<file path="config.mk">
export PLATFORM = asap7
export DESIGN_NAME = operand_fetch_stage
export DESIGN_NICKNAME = d
export VERILOG_FILES = /design/src/rtl/operand_fetch_stage_pkg.sv /design/src/rtl/operand_fetch_stage_load_use_detect.sv /design/src/rtl/operand_fetch_stage.sv
export SDC_FILE = /design/constraint.sdc
export NUM_CORES = 1
export LEC_CHECK = 0
export ABC_CLOCK_PERIOD_IN_PS = 270
export BUFFER_PORTS_ARGS = -buffer_cell BUFx2_ASAP7_75t_R
export CAP_MARGIN = 10
export CORE_AREA = 1 1 13.7 13.9
export CORNER = BC
export CTS_BUF_LIST = BUFx2_ASAP7_75t_R
export CTS_CLUSTER_SIZE = 14
export DETAILED_ROUTE_END_ITERATION = 10
export DIE_AREA = 0 0 14.7 14.9
export MAX_ROUTING_LAYER = M5
export PLACE_DENSITY_LB_ADDON = 0.2
export SLEW_MARGIN = 15
export SYNTH_ARGS = -nofsm -noshare
export SYNTH_HDL_FRONTEND = slang
export SYNTH_SLANG_ARGS = --single-unit
</file>
<file path="constraint.sdc">
# times in ps, capacitances in fF
create_clock -name Clock -period 270 [get_ports Clock]
set_input_delay 54 -clock Clock [delete_from_list [all_inputs] [get_ports Clock]]
set_output_delay 54 -clock Clock [all_outputs]
set_load 1 [all_outputs]
</file>
<file path="src/rtl/operand_fetch_stage_pkg.sv">
// Shared constants and instruction-field helpers for the decode / operand-fetch stage.
package operand_fetch_stage_pkg;

    // Default datapath geometry.
    localparam int DATA_W_DEF   = 32;
    localparam int ADDR_W_DEF   = 5;
    localparam int ZERO_REG_DEF = 31;

    // Opcodes the stage cares about.
    localparam logic [5:0] LW_OP_DEF = 6'h23;
    localparam logic [5:0] OP_RTYPE  = 6'h00;

    // Instruction field bit positions.
    localparam int OP_MSB    = 31;
    localparam int OP_LSB    = 26;
    localparam int RS_MSB    = 25;
    localparam int RS_LSB    = 21;
    localparam int RT_MSB    = 20;
    localparam int RT_LSB    = 16;
    localparam int RD_MSB    = 15;
    localparam int RD_LSB    = 11;
    localparam int SHAMT_MSB = 10;
    localparam int SHAMT_LSB = 6;
    localparam int FUNCT_MSB = 5;
    localparam int FUNCT_LSB = 0;
    localparam int IMM_MSB   = 15;
    localparam int IMM_LSB   = 0;
    localparam int IMM_W     = IMM_MSB - IMM_LSB + 1;

    // Raw fields of one instruction; imm overlaps rd/shamt/funct by design.
    typedef struct packed {
        logic [5:0]       op;
        logic [4:0]       rs;
        logic [4:0]       rt;
        logic [4:0]       rd;
        logic [4:0]       shamt;
        logic [5:0]       funct;
        logic [IMM_W-1:0] imm;
    } instr_fields_t;

    // Slice a 32-bit instruction word into its fields.
    function automatic instr_fields_t decode_instr(input logic [31:0] instr);
        instr_fields_t f;
        f.op    = instr[OP_MSB:OP_LSB];
        f.rs    = instr[RS_MSB:RS_LSB];
        f.rt    = instr[RT_MSB:RT_LSB];
        f.rd    = instr[RD_MSB:RD_LSB];
        f.shamt = instr[SHAMT_MSB:SHAMT_LSB];
        f.funct = instr[FUNCT_MSB:FUNCT_LSB];
        f.imm   = instr[IMM_MSB:IMM_LSB];
        return f;
    endfunction

endpackage

</file>
<file path="src/rtl/operand_fetch_stage_load_use_detect.sv">
// Load-use hazard compare between the instruction in ID and the load sitting in ID/EX.
module operand_fetch_stage_load_use_detect #(
    parameter int ADDR_W   = 5,
    parameter int ZERO_REG = 31
) (
    input  logic              ex_valid,
    input  logic              ex_is_load,
    input  logic [ADDR_W-1:0] ex_dest,
    input  logic [ADDR_W-1:0] rs,
    input  logic [ADDR_W-1:0] rt,
    input  logic              instr_valid,
    input  logic              stall,
    output logic              hazard
);

    localparam logic [ADDR_W-1:0] ZERO_SEL = ADDR_W'(ZERO_REG);

    logic dest_live;
    logic src_match;

    // rt is always compared, even for formats that do not read it; an extra
    // bubble is cheaper than decoding which instructions use rt as a source.
    always_comb begin
        dest_live = ex_valid && ex_is_load && (ex_dest != ZERO_SEL);
        src_match = (ex_dest == rs) || (ex_dest == rt);
        hazard    = dest_live && src_match && instr_valid && !stall;
    end

endmodule

</file>
<file path="src/rtl/operand_fetch_stage.sv">
// Decode / operand-fetch stage: register-file selects, write-back bypass,
// load-use bubble insertion and the ID/EX pipeline register.
module operand_fetch_stage
    import operand_fetch_stage_pkg::*;
#(
    parameter int         DATA_W   = DATA_W_DEF,
    parameter int         ADDR_W   = ADDR_W_DEF,
    parameter int         ZERO_REG = ZERO_REG_DEF,
    parameter logic [5:0] LW_OP    = LW_OP_DEF
) (
    input  logic              Clock,
    input  logic              RST,
    input  logic [DATA_W-1:0] Instr,
    input  logic              InstrValid,
    input  logic              Stall,
    input  logic              Flush,
    output logic [ADDR_W-1:0] R1RS,
    output logic [ADDR_W-1:0] R2RS,
    input  logic [DATA_W-1:0] R1ReadData,
    input  logic [DATA_W-1:0] R2ReadData,
    input  logic [ADDR_W-1:0] WRS,
    input  logic [DATA_W-1:0] WD,
    input  logic              SWE,
    output logic              HazardStall,
    output logic              ExValid,
    output logic [DATA_W-1:0] ExOpA,
    output logic [DATA_W-1:0] ExOpB,
    output logic [DATA_W-1:0] ExImm,
    output logic [ADDR_W-1:0] ExDest,
    output logic [ADDR_W-1:0] ExRt,
    output logic [5:0]        ExOpcode,
    output logic [5:0]        ExFunct,
    output logic [4:0]        ExShamt,
    output logic              ExIsLoad
);

    localparam logic [ADDR_W-1:0] ZERO_SEL = ADDR_W'(ZERO_REG);

    instr_fields_t     f;
    logic [ADDR_W-1:0] rs_sel;
    logic [ADDR_W-1:0] rt_sel;
    logic [ADDR_W-1:0] rd_sel;
    logic [ADDR_W-1:0] dest_sel;
    logic [DATA_W-1:0] op_a;
    logic [DATA_W-1:0] op_b;
    logic [DATA_W-1:0] imm_ext;
    logic              is_load;
    logic              hazard;

    assign f      = decode_instr(Instr[31:0]);
    assign rs_sel = ADDR_W'(f.rs);
    assign rt_sel = ADDR_W'(f.rt);
    assign rd_sel = ADDR_W'(f.rd);

    assign R1RS = rs_sel;
    assign R2RS = rt_sel;

    // Field decode: destination choice, immediate sign extension, load flag.
    always_comb begin
        dest_sel = (f.op == OP_RTYPE) ? rd_sel : rt_sel;
        imm_ext  = {{(DATA_W - IMM_W){f.imm[IMM_W-1]}}, f.imm};
        is_load  = (f.op == LW_OP);
    end

    // The register file commits on the same edge ID/EX captures, so a
    // write-back in flight this cycle must be forwarded into the operands.
    // The hardwired-zero register is never forwarded: it always reads 0.
    always_comb begin
        op_a = R1ReadData;
        op_b = R2ReadData;
        if (SWE && (WRS == rs_sel) && (rs_sel != ZERO_SEL)) begin
            op_a = WD;
        end
        if (SWE && (WRS == rt_sel) && (rt_sel != ZERO_SEL)) begin
            op_b = WD;
        end
    end

    operand_fetch_stage_load_use_detect #(
        .ADDR_W   (ADDR_W),
        .ZERO_REG (ZERO_REG)
    ) u_load_use_detect (
        .ex_valid    (ExValid),
        .ex_is_load  (ExIsLoad),
        .ex_dest     (ExDest),
        .rs          (rs_sel),
        .rt          (rt_sel),
        .instr_valid (InstrValid),
        .stall       (Stall),
        .hazard      (hazard)
    );

    assign HazardStall = hazard;

    // ID/EX register: reset > flush > downstream stall > bubble > capture.
    // The bubble only clears ExValid, which in turn drops the hazard next
    // cycle so the held instruction is captured after exactly one bubble.
    always_ff @(posedge Clock) begin
        if (RST || Flush) begin
            ExValid  <= 1'b0;
            ExOpA    <= '0;
            ExOpB    <= '0;
            ExImm    <= '0;
            ExDest   <= '0;
            ExRt     <= '0;
            ExOpcode <= '0;
            ExFunct  <= '0;
            ExShamt  <= '0;
            ExIsLoad <= 1'b0;
        end else if (Stall) begin
            ExValid  <= ExValid;
        end else if (hazard) begin
            ExValid  <= 1'b0;
        end else begin
            ExValid  <= InstrValid;
            ExOpA    <= op_a;
            ExOpB    <= op_b;
            ExImm    <= imm_ext;
            ExDest   <= dest_sel;
            ExRt     <= rt_sel;
            ExOpcode <= f.op;
            ExFunct  <= f.funct;
            ExShamt  <= f.shamt;
            ExIsLoad <= is_load;
        end
    end

endmodule

</file>
==> results of run 1 <==
## final timing paths
| kind | start | to | slack (ps) | cells after the start |
|---|---|---|---|---|
| max reg2reg | ExDest[1] | ExImm[7] | 19 | 6 |
| min | R2ReadData[25] | ExOpB[25] | 27 | 3 |
| max | ExDest[1] | HazardStall | 13 | 4 |
| min reg2reg | ExValid | ExValid | 48 | 2 |
## worst max-delay path, cell delays in order, from the launching register on
cell and delay, ps:
DFFHQNx1 54, XOR2x2 31, AND5x1 28, OA211x2 23, BUFx2 16
## flip-flops by register name (all words and copies together) (netlist names)
signal    cells
ExOpA        32
ExOpcode      6
ExDest        5
ExImm        16
ExValid       1
ExRt          5
ExIsLoad      1
ExOpB        32
## per-layer routing
layer / part of all wire / GRT usage / wire length, um / up-vias
M1: - / - / - / 2710
M2: 0.37 / 0.265 / 819 / 3696
M3: 0.44 / 0.222 / 983 / 639
M4: 0.13 / 0.0509 / 290 / 152
M5: 0.064 / 0.0547 / 144 / 0
M6: 0 / - / 0 / 0
M7: 0 / - / 0 / -
## synthesized netlist by cell type, types with 4 or more instances
cell type and count:
BUFx2 81, INVx1 99, BUFx6f 7, OA21x2 5, XNOR2x2 8, OR3x1 36
DFFHQNx1 98, XOR2x2 10, AND4x1 4, OA211x2 98, AO21x2 60, AND3x1 64
AO21x1 73, BUFx3 6, AND5x1 4, NAND2x1 5
## stage by stage
step	setup WS (ps)	util	area, um2
floorplan	54.1	-	79.3
global placement	3.88	0.602	96.6
detailed placement	1.03	0.602	96.6
CTS	11.4	0.610	97.8
global route	4.04	0.610	97.8
finish	13.0	0.610	97.8
## layout make-up
cell class	instances	area (um2)	share of cell area
flip-flops and latches	98	28.6	0.292
multi-input cells	378	38.6	0.395
clock buffers	10	0.729	0.00745
clock inverters	6	0.408	0.00417
well taps	94	2.74	0.0280
repair buffers	298	22.4	0.229
inverters	100	4.39	0.0449
## cells by family (layout without fill, tap and decap cells)
family,Yosys count,count (layout),share of synthesized area
AO/OA/AOI/OAI,239,239,0.313
buffers and inverters,196,414,0.152
AND/OR/NAND/NOR,121,121,0.138
flip-flops,98,98,0.360
XOR/XNOR,18,18,0.0364
## where the power goes
part           switching (mW)  total, mW  internal [mW]
clock network           0.189      0.249         0.0601
logic                   0.109      0.239          0.130
registers             0.00735      0.576          0.569
total                   0.306       1.06          0.759
## repair_timing
item	4_1_cts	5_1_grt
hold buffers	0	0
setup buffers	1	0
endpoints found under the setup margin	1	0
==> flow_summary_export.csv, run 1 <==
group,metric,value,unit
sta,hold_viol,0,
clock_tree,clock_latency,50,ps
clock_tree,cts.sinks,98,
grt,grt-ovfl-total,0,
logic_synthesis,syn_nets,811,
logic_synthesis,yosys_warnings,1,
clock_tree,cts.htree.levels,3,
floorplanning,die-area,219,um2
pwr,p_leak,66.2,nW
pwr,power_density,10900,nW/um2
critical_path,critPathCaptureType,"output port",
clock_tree,cts-root-buf,"BUFx2",
place,place_hpwl,1.62,mm
place,dp.cells,967,
sta,holdWs,27.3,ps
logic_synthesis,yosysSeqAreaShare,0.360,
detailed_routing,wl,2.24,mm
finish,final_common_cell,"BUFx2",
grt,grt_max_degree,100,
sta,slew_headroom,0.605,
detailed_routing,viasPerCell,7.31,
place,port_buffers,274,
pwr,power.total,1.06,mW
finish,fin_cells,984,
detailed_routing,drc,0,
detailed_routing,drtIter0Drc,184,
detailed_routing,wl_per_cell,2.27,um
sta,fin_worst_skew,4.29,ps
min_path,worstHoldPathType,"primary input to flop",
logic_synthesis,synthCells,672,
critical_path,start_kind,"flop",
floorplanning,rows,47,
logic_synthesis,synth_top_cell_by_area,"DFFHQNx1",
grt,track_usage,0.157,
critical_path,crit_fanout,4,
detailed_routing,ant_nets,0,
detailed_routing,firstDrtPassIters,4,
finish,drive_above_1_share,0.563,
logic_synthesis,netlist_area,79.3,um2
logic_synthesis,synth_top_cell_area_share,0.360,
floorplanning,initial_core_util,0.494,
grt,grt_pass1_wl,3.39,mm
sta,drv_slew,0,
clock_tree,cts_buffers,9,
logic_synthesis,synth_area_leaders,"DFFHQNx1 (36%), OA211x2 (14%), AO21x1 (8.1%), AO21x2 (7.7%), BUFx2 (7.4%)",
run,maxCapViolations,0,
finish,syn2layout_area_growth,23.4,%
critical_path,required,216,ps
place,gp_congestion,0.647,
sta,grt_setup_unrepaired,"no",
logic_synthesis,synthArstFlopShare,0,
sta,setup_violations,0,
clock_tree,cts.reportedPaths.clkPinSlew,33,ps
sta,finalCritPeriodShare,0.952,
critical_path,crit_type,"flop to output port",
clock_tree,cts_resized,0,
floorplanning,die_h,14.9,um
finish,antennaDiodeCount,0,
logic_synthesis,yosysUniqueCellTypes,25,
sta,finalSetupTns,0,ps
clock_tree,cts_tree,"done",
floorplanning,ios,275,
grt,grt_pass1_vias,6885,
detailed_routing,via_count,7197,
finish,fillers,935,
floorplanning,die_w,14.7,um
sta,max_freq,3890,MHz
floorplanning,core,160,um2
logic_synthesis,synth-seq-cells,98,
pwr,max-vdd-ir-drop,3380,uV
sta,worstMarginPinSlew,126,ps
critical_path,worst_ep_arrival_time,203,ps
sta,layout_min_cycle_time,257,ps
logic_synthesis,avgSynthCellArea,0.118,um2
logic_synthesis,synthFlopType,"DFFHQNx1",
finish,layout.nets,1024,
finish,layout_common_cells,"BUFx2 (284), INVx1 (99), DFFHQNx1 (98), OA211x2 (98), AO21x1 (73)",
clock_tree,clockBufferDepth,2,
run_status,status,"complete, no violations",
No activity file was read; power rests on OpenSTA's default activity.
==> run 2, diff against run 1 <==
- ABC_CLOCK_PERIOD_IN_PS: 270 -> 277
- clock period: 270 -> 277 ps (I/O delays scaled with it)
==> flow_summary_export.csv, run 2 (synthesis results as in run 1) <==
group,metric,value,unit
finish,syn2layout_area_growth,23.3,%
sta,setup_violations,0,
sta,hold_viol,0,
min_path,hp-start,"R2ReadData[22]",
critical_path,crit_type,"flop to flop",
critical_path,crit_fanout,46,
detailed_routing,ant_nets,0,
critical_path,critPathCaptureType,"flop",
detailed_routing,wl_m3,969,um
detailed_routing,drtIter0Drc,216,
sta,fin_worst_skew,4.87,ps
clock_tree,cts.sinks,98,
clock_tree,cts_tree,"done",
detailed_routing,via_count,7151,
grt,grt_pass1_wl,3.36,mm
clock_tree,cts.htree.levels,3,
critical_path,timing.rr.end,"ExOpA[13]",
sta,layout_min_cycle_time,266,ps
clock_tree,cts-root-buf,"BUFx2",
grt,grt-ovfl-total,0,
finish,layout_common_cells,"BUFx2 (283), INVx1 (99), DFFHQNx1 (98), OA211x2 (98), AO21x1 (73)",
finish,layout.nets,1023,
finish,antennaDiodeCount,0,
clock_tree,cts.reportedPaths.clkPinSlew,37,ps
floorplanning,core,160,um2
critical_path,r2r_start,"ExDest[0]",
pwr,max-vdd-ir-drop,2850,uV
place,port_buffers,274,
floorplanning,die_h,14.9,um
critical_path,start_kind,"flop",
clock_tree,cts_buffers,9,
place,place_hpwl,1.61,mm
critical_path,reg2regPathDepth,8,
floorplanning,rows,47,
critical_path,required,327,ps
sta,drv_slew,0,
detailed_routing,wl_per_cell,2.26,um
clock_tree,clockBufferDepth,2,
min_path,whs_path_depth,3,
grt,grt_pass1_vias,6928,
pwr,p_leak,66.2,nW
detailed_routing,routed-wl-m4,292,um
detailed_routing,firstDrtPassIters,4,
grt,grt_max_degree,100,
floorplanning,ios,275,
grt,track_usage,0.156,
finish,final_util,0.609,
finish,drive_above_1_share,0.562,
sta,max_freq,3770,MHz
finish,final_common_cell,"BUFx2",
floorplanning,die-area,219,um2
place,gp_congestion,0.652,
sta,worstMarginPinSlew,134,ps
floorplanning,die_w,14.7,um
min_path,worstHoldPathType,"primary input to flop",
floorplanning,initial_core_util,0.494,
clock_tree,clock_latency,52,ps
run,maxCapViolations,0,
clock_tree,ctsHoldBuffers,0,
detailed_routing,viasPerCell,7.28,
min_path,whs_endpoint,"ExOpB[22]",
detailed_routing,wl,2.22,mm
detailed_routing,drc,0,
sta,slew_headroom,0.581,
critical_path,worst_ep_arrival_time,316,ps
detailed_routing,wl_m2,811,um
sta,grt_setup_unrepaired,"no",
run_status,status,"complete, no violations",
sta,finalSetupTns,0,ps
critical_path,rrSetupSlack,11,ps
pwr,power_density,10600,nW/um2
sta,finalCritPeriodShare,0.959,
finish,largestRegisters,"ExOpA: 32 flops, ExOpB: 32 flops, ExImm: 16 flops",
-- run 2: changes by cell type in the layout (fill, tap and decap cells not counted), sizes merged --
cell,previous run,this run
BUF,308,306
-- run 2: power breakdown --
part           total [mW]  leakage (nW)  internal [mW]  switching (mW)
Combinational       0.232          49.5          0.126           0.106
Clock               0.246         0.701         0.0569           0.189
Sequential          0.561          16.0          0.554         0.00695
-- run 2: worst max-delay path by stage --
stage	from	endpoint	cells after the start
2_1_floorplan	Stall	ExImm[0]	8
3_3_place_gp	Instr[18]	ExImm[6]	6
3_5_place_dp	Instr[18]	ExImm[10]	6
4_1_cts	ExDest[1]	HazardStall	4
5_1_grt	ExDest[1]	ExOpB[5]	8
6_report	ExDest[0]	ExOpA[13]	8
-- run 2: worst max-delay path: stages, from the launching register on --
cell and delay, ps:
DFFHQNx1 52, XOR2x2 29, AND5x1 29, OA211x2 24, BUFx3 20, BUFx3 21
NOR2x2 12, BUFx6f 21, AO21x2 32
-- run 2: cell type report --
| cell class | count | area, um2 |
|---|---|---|
| fill | 915 | 62.6 |
| multi-input combinational | 378 | 38.6 |
| sequential | 98 | 28.6 |
| timing repair buffer | 297 | 22.3 |
| inverter | 100 | 4.39 |
| tap | 94 | 2.74 |
| clock buffer | 9 | 0.656 |
| clock inverter | 6 | 0.452 |
-- run 2: per-stage QoR --
stage | total power, mW | worst slack (ps) | area [um2] | std cells | hold slack (ps)
2_1_floorplan | 0.728 | 59.7 | 79.3 | 672 | 45.5
3_3_place_gp | 0.811 | 2.07 | 96.3 | 964 | 46.6
3_5_place_dp | 0.812 | 0.163 | 96.3 | 964 | 47.5
4_1_cts | 1.04 | 17.2 | 97.7 | 982 | 25.2
5_1_grt | 1.07 | 2.59 | 97.7 | 982 | 21.8
6_report | 1.04 | 11.5 | 97.7 | 982 | 26.7
-- run 2: routing by layer --
metal | vias up | part of all wire | track usage
M7 | - | 0 | -
M4 | 165 | 0.13 | 0.0555
M5 | 0 | 0.065 | 0.0536
M6 | 0 | 0 | -
M2 | 3658 | 0.37 | 0.264
M3 | 621 | 0.44 | 0.219
M1 | 2707 | - | -
-- run 2: what timing repair did --
action                     CTS  global route
resized for setup            0             0
setup endpoints to repair    1             0
setup buffers                3             0
==> run 3, diff against run 2 <==
- BUFFER_PORTS_ARGS: -buffer_cell BUFx2_ASAP7_75t_R -> -buffer_cell BUFx4_ASAP7_75t_R
- GPL_ROUTABILITY_DRIVEN: not set -> 0
==> flow_summary_export.csv, run 3 (synthesis results as in run 1) <==
group,metric,value,unit
run_status,status,"complete, no violations",
grt,grt_pass1_wl,3.42,mm
sta,slew_headroom,0.665,
pwr,pwr-share-seq,0.526,
critical_path,worst_ep_arrival_time,204,ps
clock_tree,clockBufferDepth,2,
finish,stdcell_area,105,um2
finish,layout.nets,1019,
pwr,power.total,1.07,mW
pwr,pwr-share-clk,0.214,
finish,drive_above_1_share,0.559,
grt,track_usage,0.159,
detailed_routing,firstDrtPassIters,4,
sta,grt_setup_unrepaired,"no",
sta,setup_violations,0,
critical_path,crit_fanout,4,
sta,layout_min_cycle_time,260,ps
sta,fin_worst_skew,4.42,ps
clock_tree,cts.sinks,98,
floorplanning,initial_core_util,0.494,
finish,layout_common_cells,"BUFx4 (274), INVx1 (99), DFFHQNx1 (98), OA211x2 (98), AO21x1 (73)",
detailed_routing,wl,2.27,mm
detailed_routing,wl_m2,779,um
pwr,combPwrFrac,0.260,
clock_tree,cts-root-buf,"BUFx2",
finish,largestRegisters,"ExOpA: 32 flops, ExOpB: 32 flops, ExImm: 16 flops",
pwr,p_sw,0.290,mW
finish,antennaDiodeCount,0,
detailed_routing,routed-wl-m4,327,um
floorplanning,rows,47,
place,dp_slack,7.59,ps
sta,max_freq,3850,MHz
critical_path,start_kind,"flop",
critical_path,crit_type,"flop to output port",
pwr,max-vdd-ir-drop,2820,uV
detailed_routing,via_count,7106,
min_path,worstHoldPathType,"primary input to flop",
sta,drv_slew,0,
clock_tree,cts.htree.levels,3,
finish,final_util,0.656,
critical_path,critPathCaptureType,"output port",
critical_path,required,222,ps
finish,syn2layout_area_growth,32.7,%
grt,grt_max_degree,99,
sta,worstMarginPinSlew,107,ps
detailed_routing,wl_m3,1.00,mm
sta,layout_setup_ws,17.1,ps
floorplanning,die_w,14.7,um
pwr,p_int,0.777,mW
floorplanning,ios,275,
pwr,swShare,0.272,
clock_tree,cts_tree,"done",
clock_tree,cts_buffers,9,
detailed_routing,wl_per_cell,2.32,um
place,place_area,104,um2
detailed_routing,ant_nets,0,
sta,finalCritPeriodShare,0.938,
grt,grt-ovfl-total,0,
detailed_routing,drtIter0Drc,183,
floorplanning,die-area,219,um2
clock_tree,cts_resized,0,
place,dp.cells,962,
sta,holdWs,34.6,ps
clock_tree,clock_latency,50,ps
place,place_hpwl,1.68,mm
clock_tree,cts.reportedPaths.clkPinSlew,32,ps
detailed_routing,viasPerCell,7.27,
place,port_buffers,274,
grt,grt_pass1_vias,6766,
floorplanning,die_h,14.9,um
finish,final_common_cell,"BUFx4",
pwr,p_leak,74.7,nW
floorplanning,core,160,um2
sta,hold_viol,0,
pwr,power_density,10100,nW/um2
sta,finalSetupTns,0,ps
finish,fin_cells,977,
detailed_routing,drc,0,
run,maxCapViolations,0,
-- run 3: final cells by class --
type,instances,area (um2)
fill,898,55.1
multi-input combinational,378,38.6
timing repair buffer,293,29.9
sequential,98,28.6
inverter,100,4.39
tap,94,2.74
clock buffer,9,0.656
clock inverter,5,0.321
-- run 3: path summary, 6_finish.rpt --
path | from | end | slack, ps | cells after the start
worst max-delay path | ExDest[2] | HazardStall | 17 | 4
worst min register to register | ExValid | ExValid | 49 | 2
worst min-delay path | R2ReadData[23] | ExOpB[23] | 35 | 3
worst max register to register | ExDest[2] | ExOpB[0] | 30 | 7
-- run 3: metal layers --
layer / vias up / part of all wire / track usage
M1: 2698 / - / -
M2: 3570 / 0.34 / 0.263
M7: - / 0 / -
M5: 0 / 0.069 / 0.0582
M6: 0 / 0 / -
M4: 167 / 0.14 / 0.0562
M3: 671 / 0.44 / 0.223
-- run 3: repair_timing --
| action | CTS | global route |
|---|---|---|
| hold buffers | 0 | 0 |
| setup buffers | 1 | 0 |
| setup endpoints to repair | 1 | 0 |
-- run 3: power groups by stage --
stage | registers [mW] | logic [mW] | clock network, mW
2_1_floorplan | 0.581 | 0.148 | 0
3_5_place_dp | 0.581 | 0.277 | 0
4_1_cts | 0.561 | 0.278 | 0.230
3_3_place_gp | 0.581 | 0.274 | 0
6_report | 0.561 | 0.277 | 0.228
5_1_grt | 0.562 | 0.287 | 0.243
-- run 3: worst max-delay path, cell delays in order, from the launching register on --
cell	delay, ps
DFFHQNx1	52
XOR2x2	30
AND5x1	30
OA211x2	22
BUFx4	19
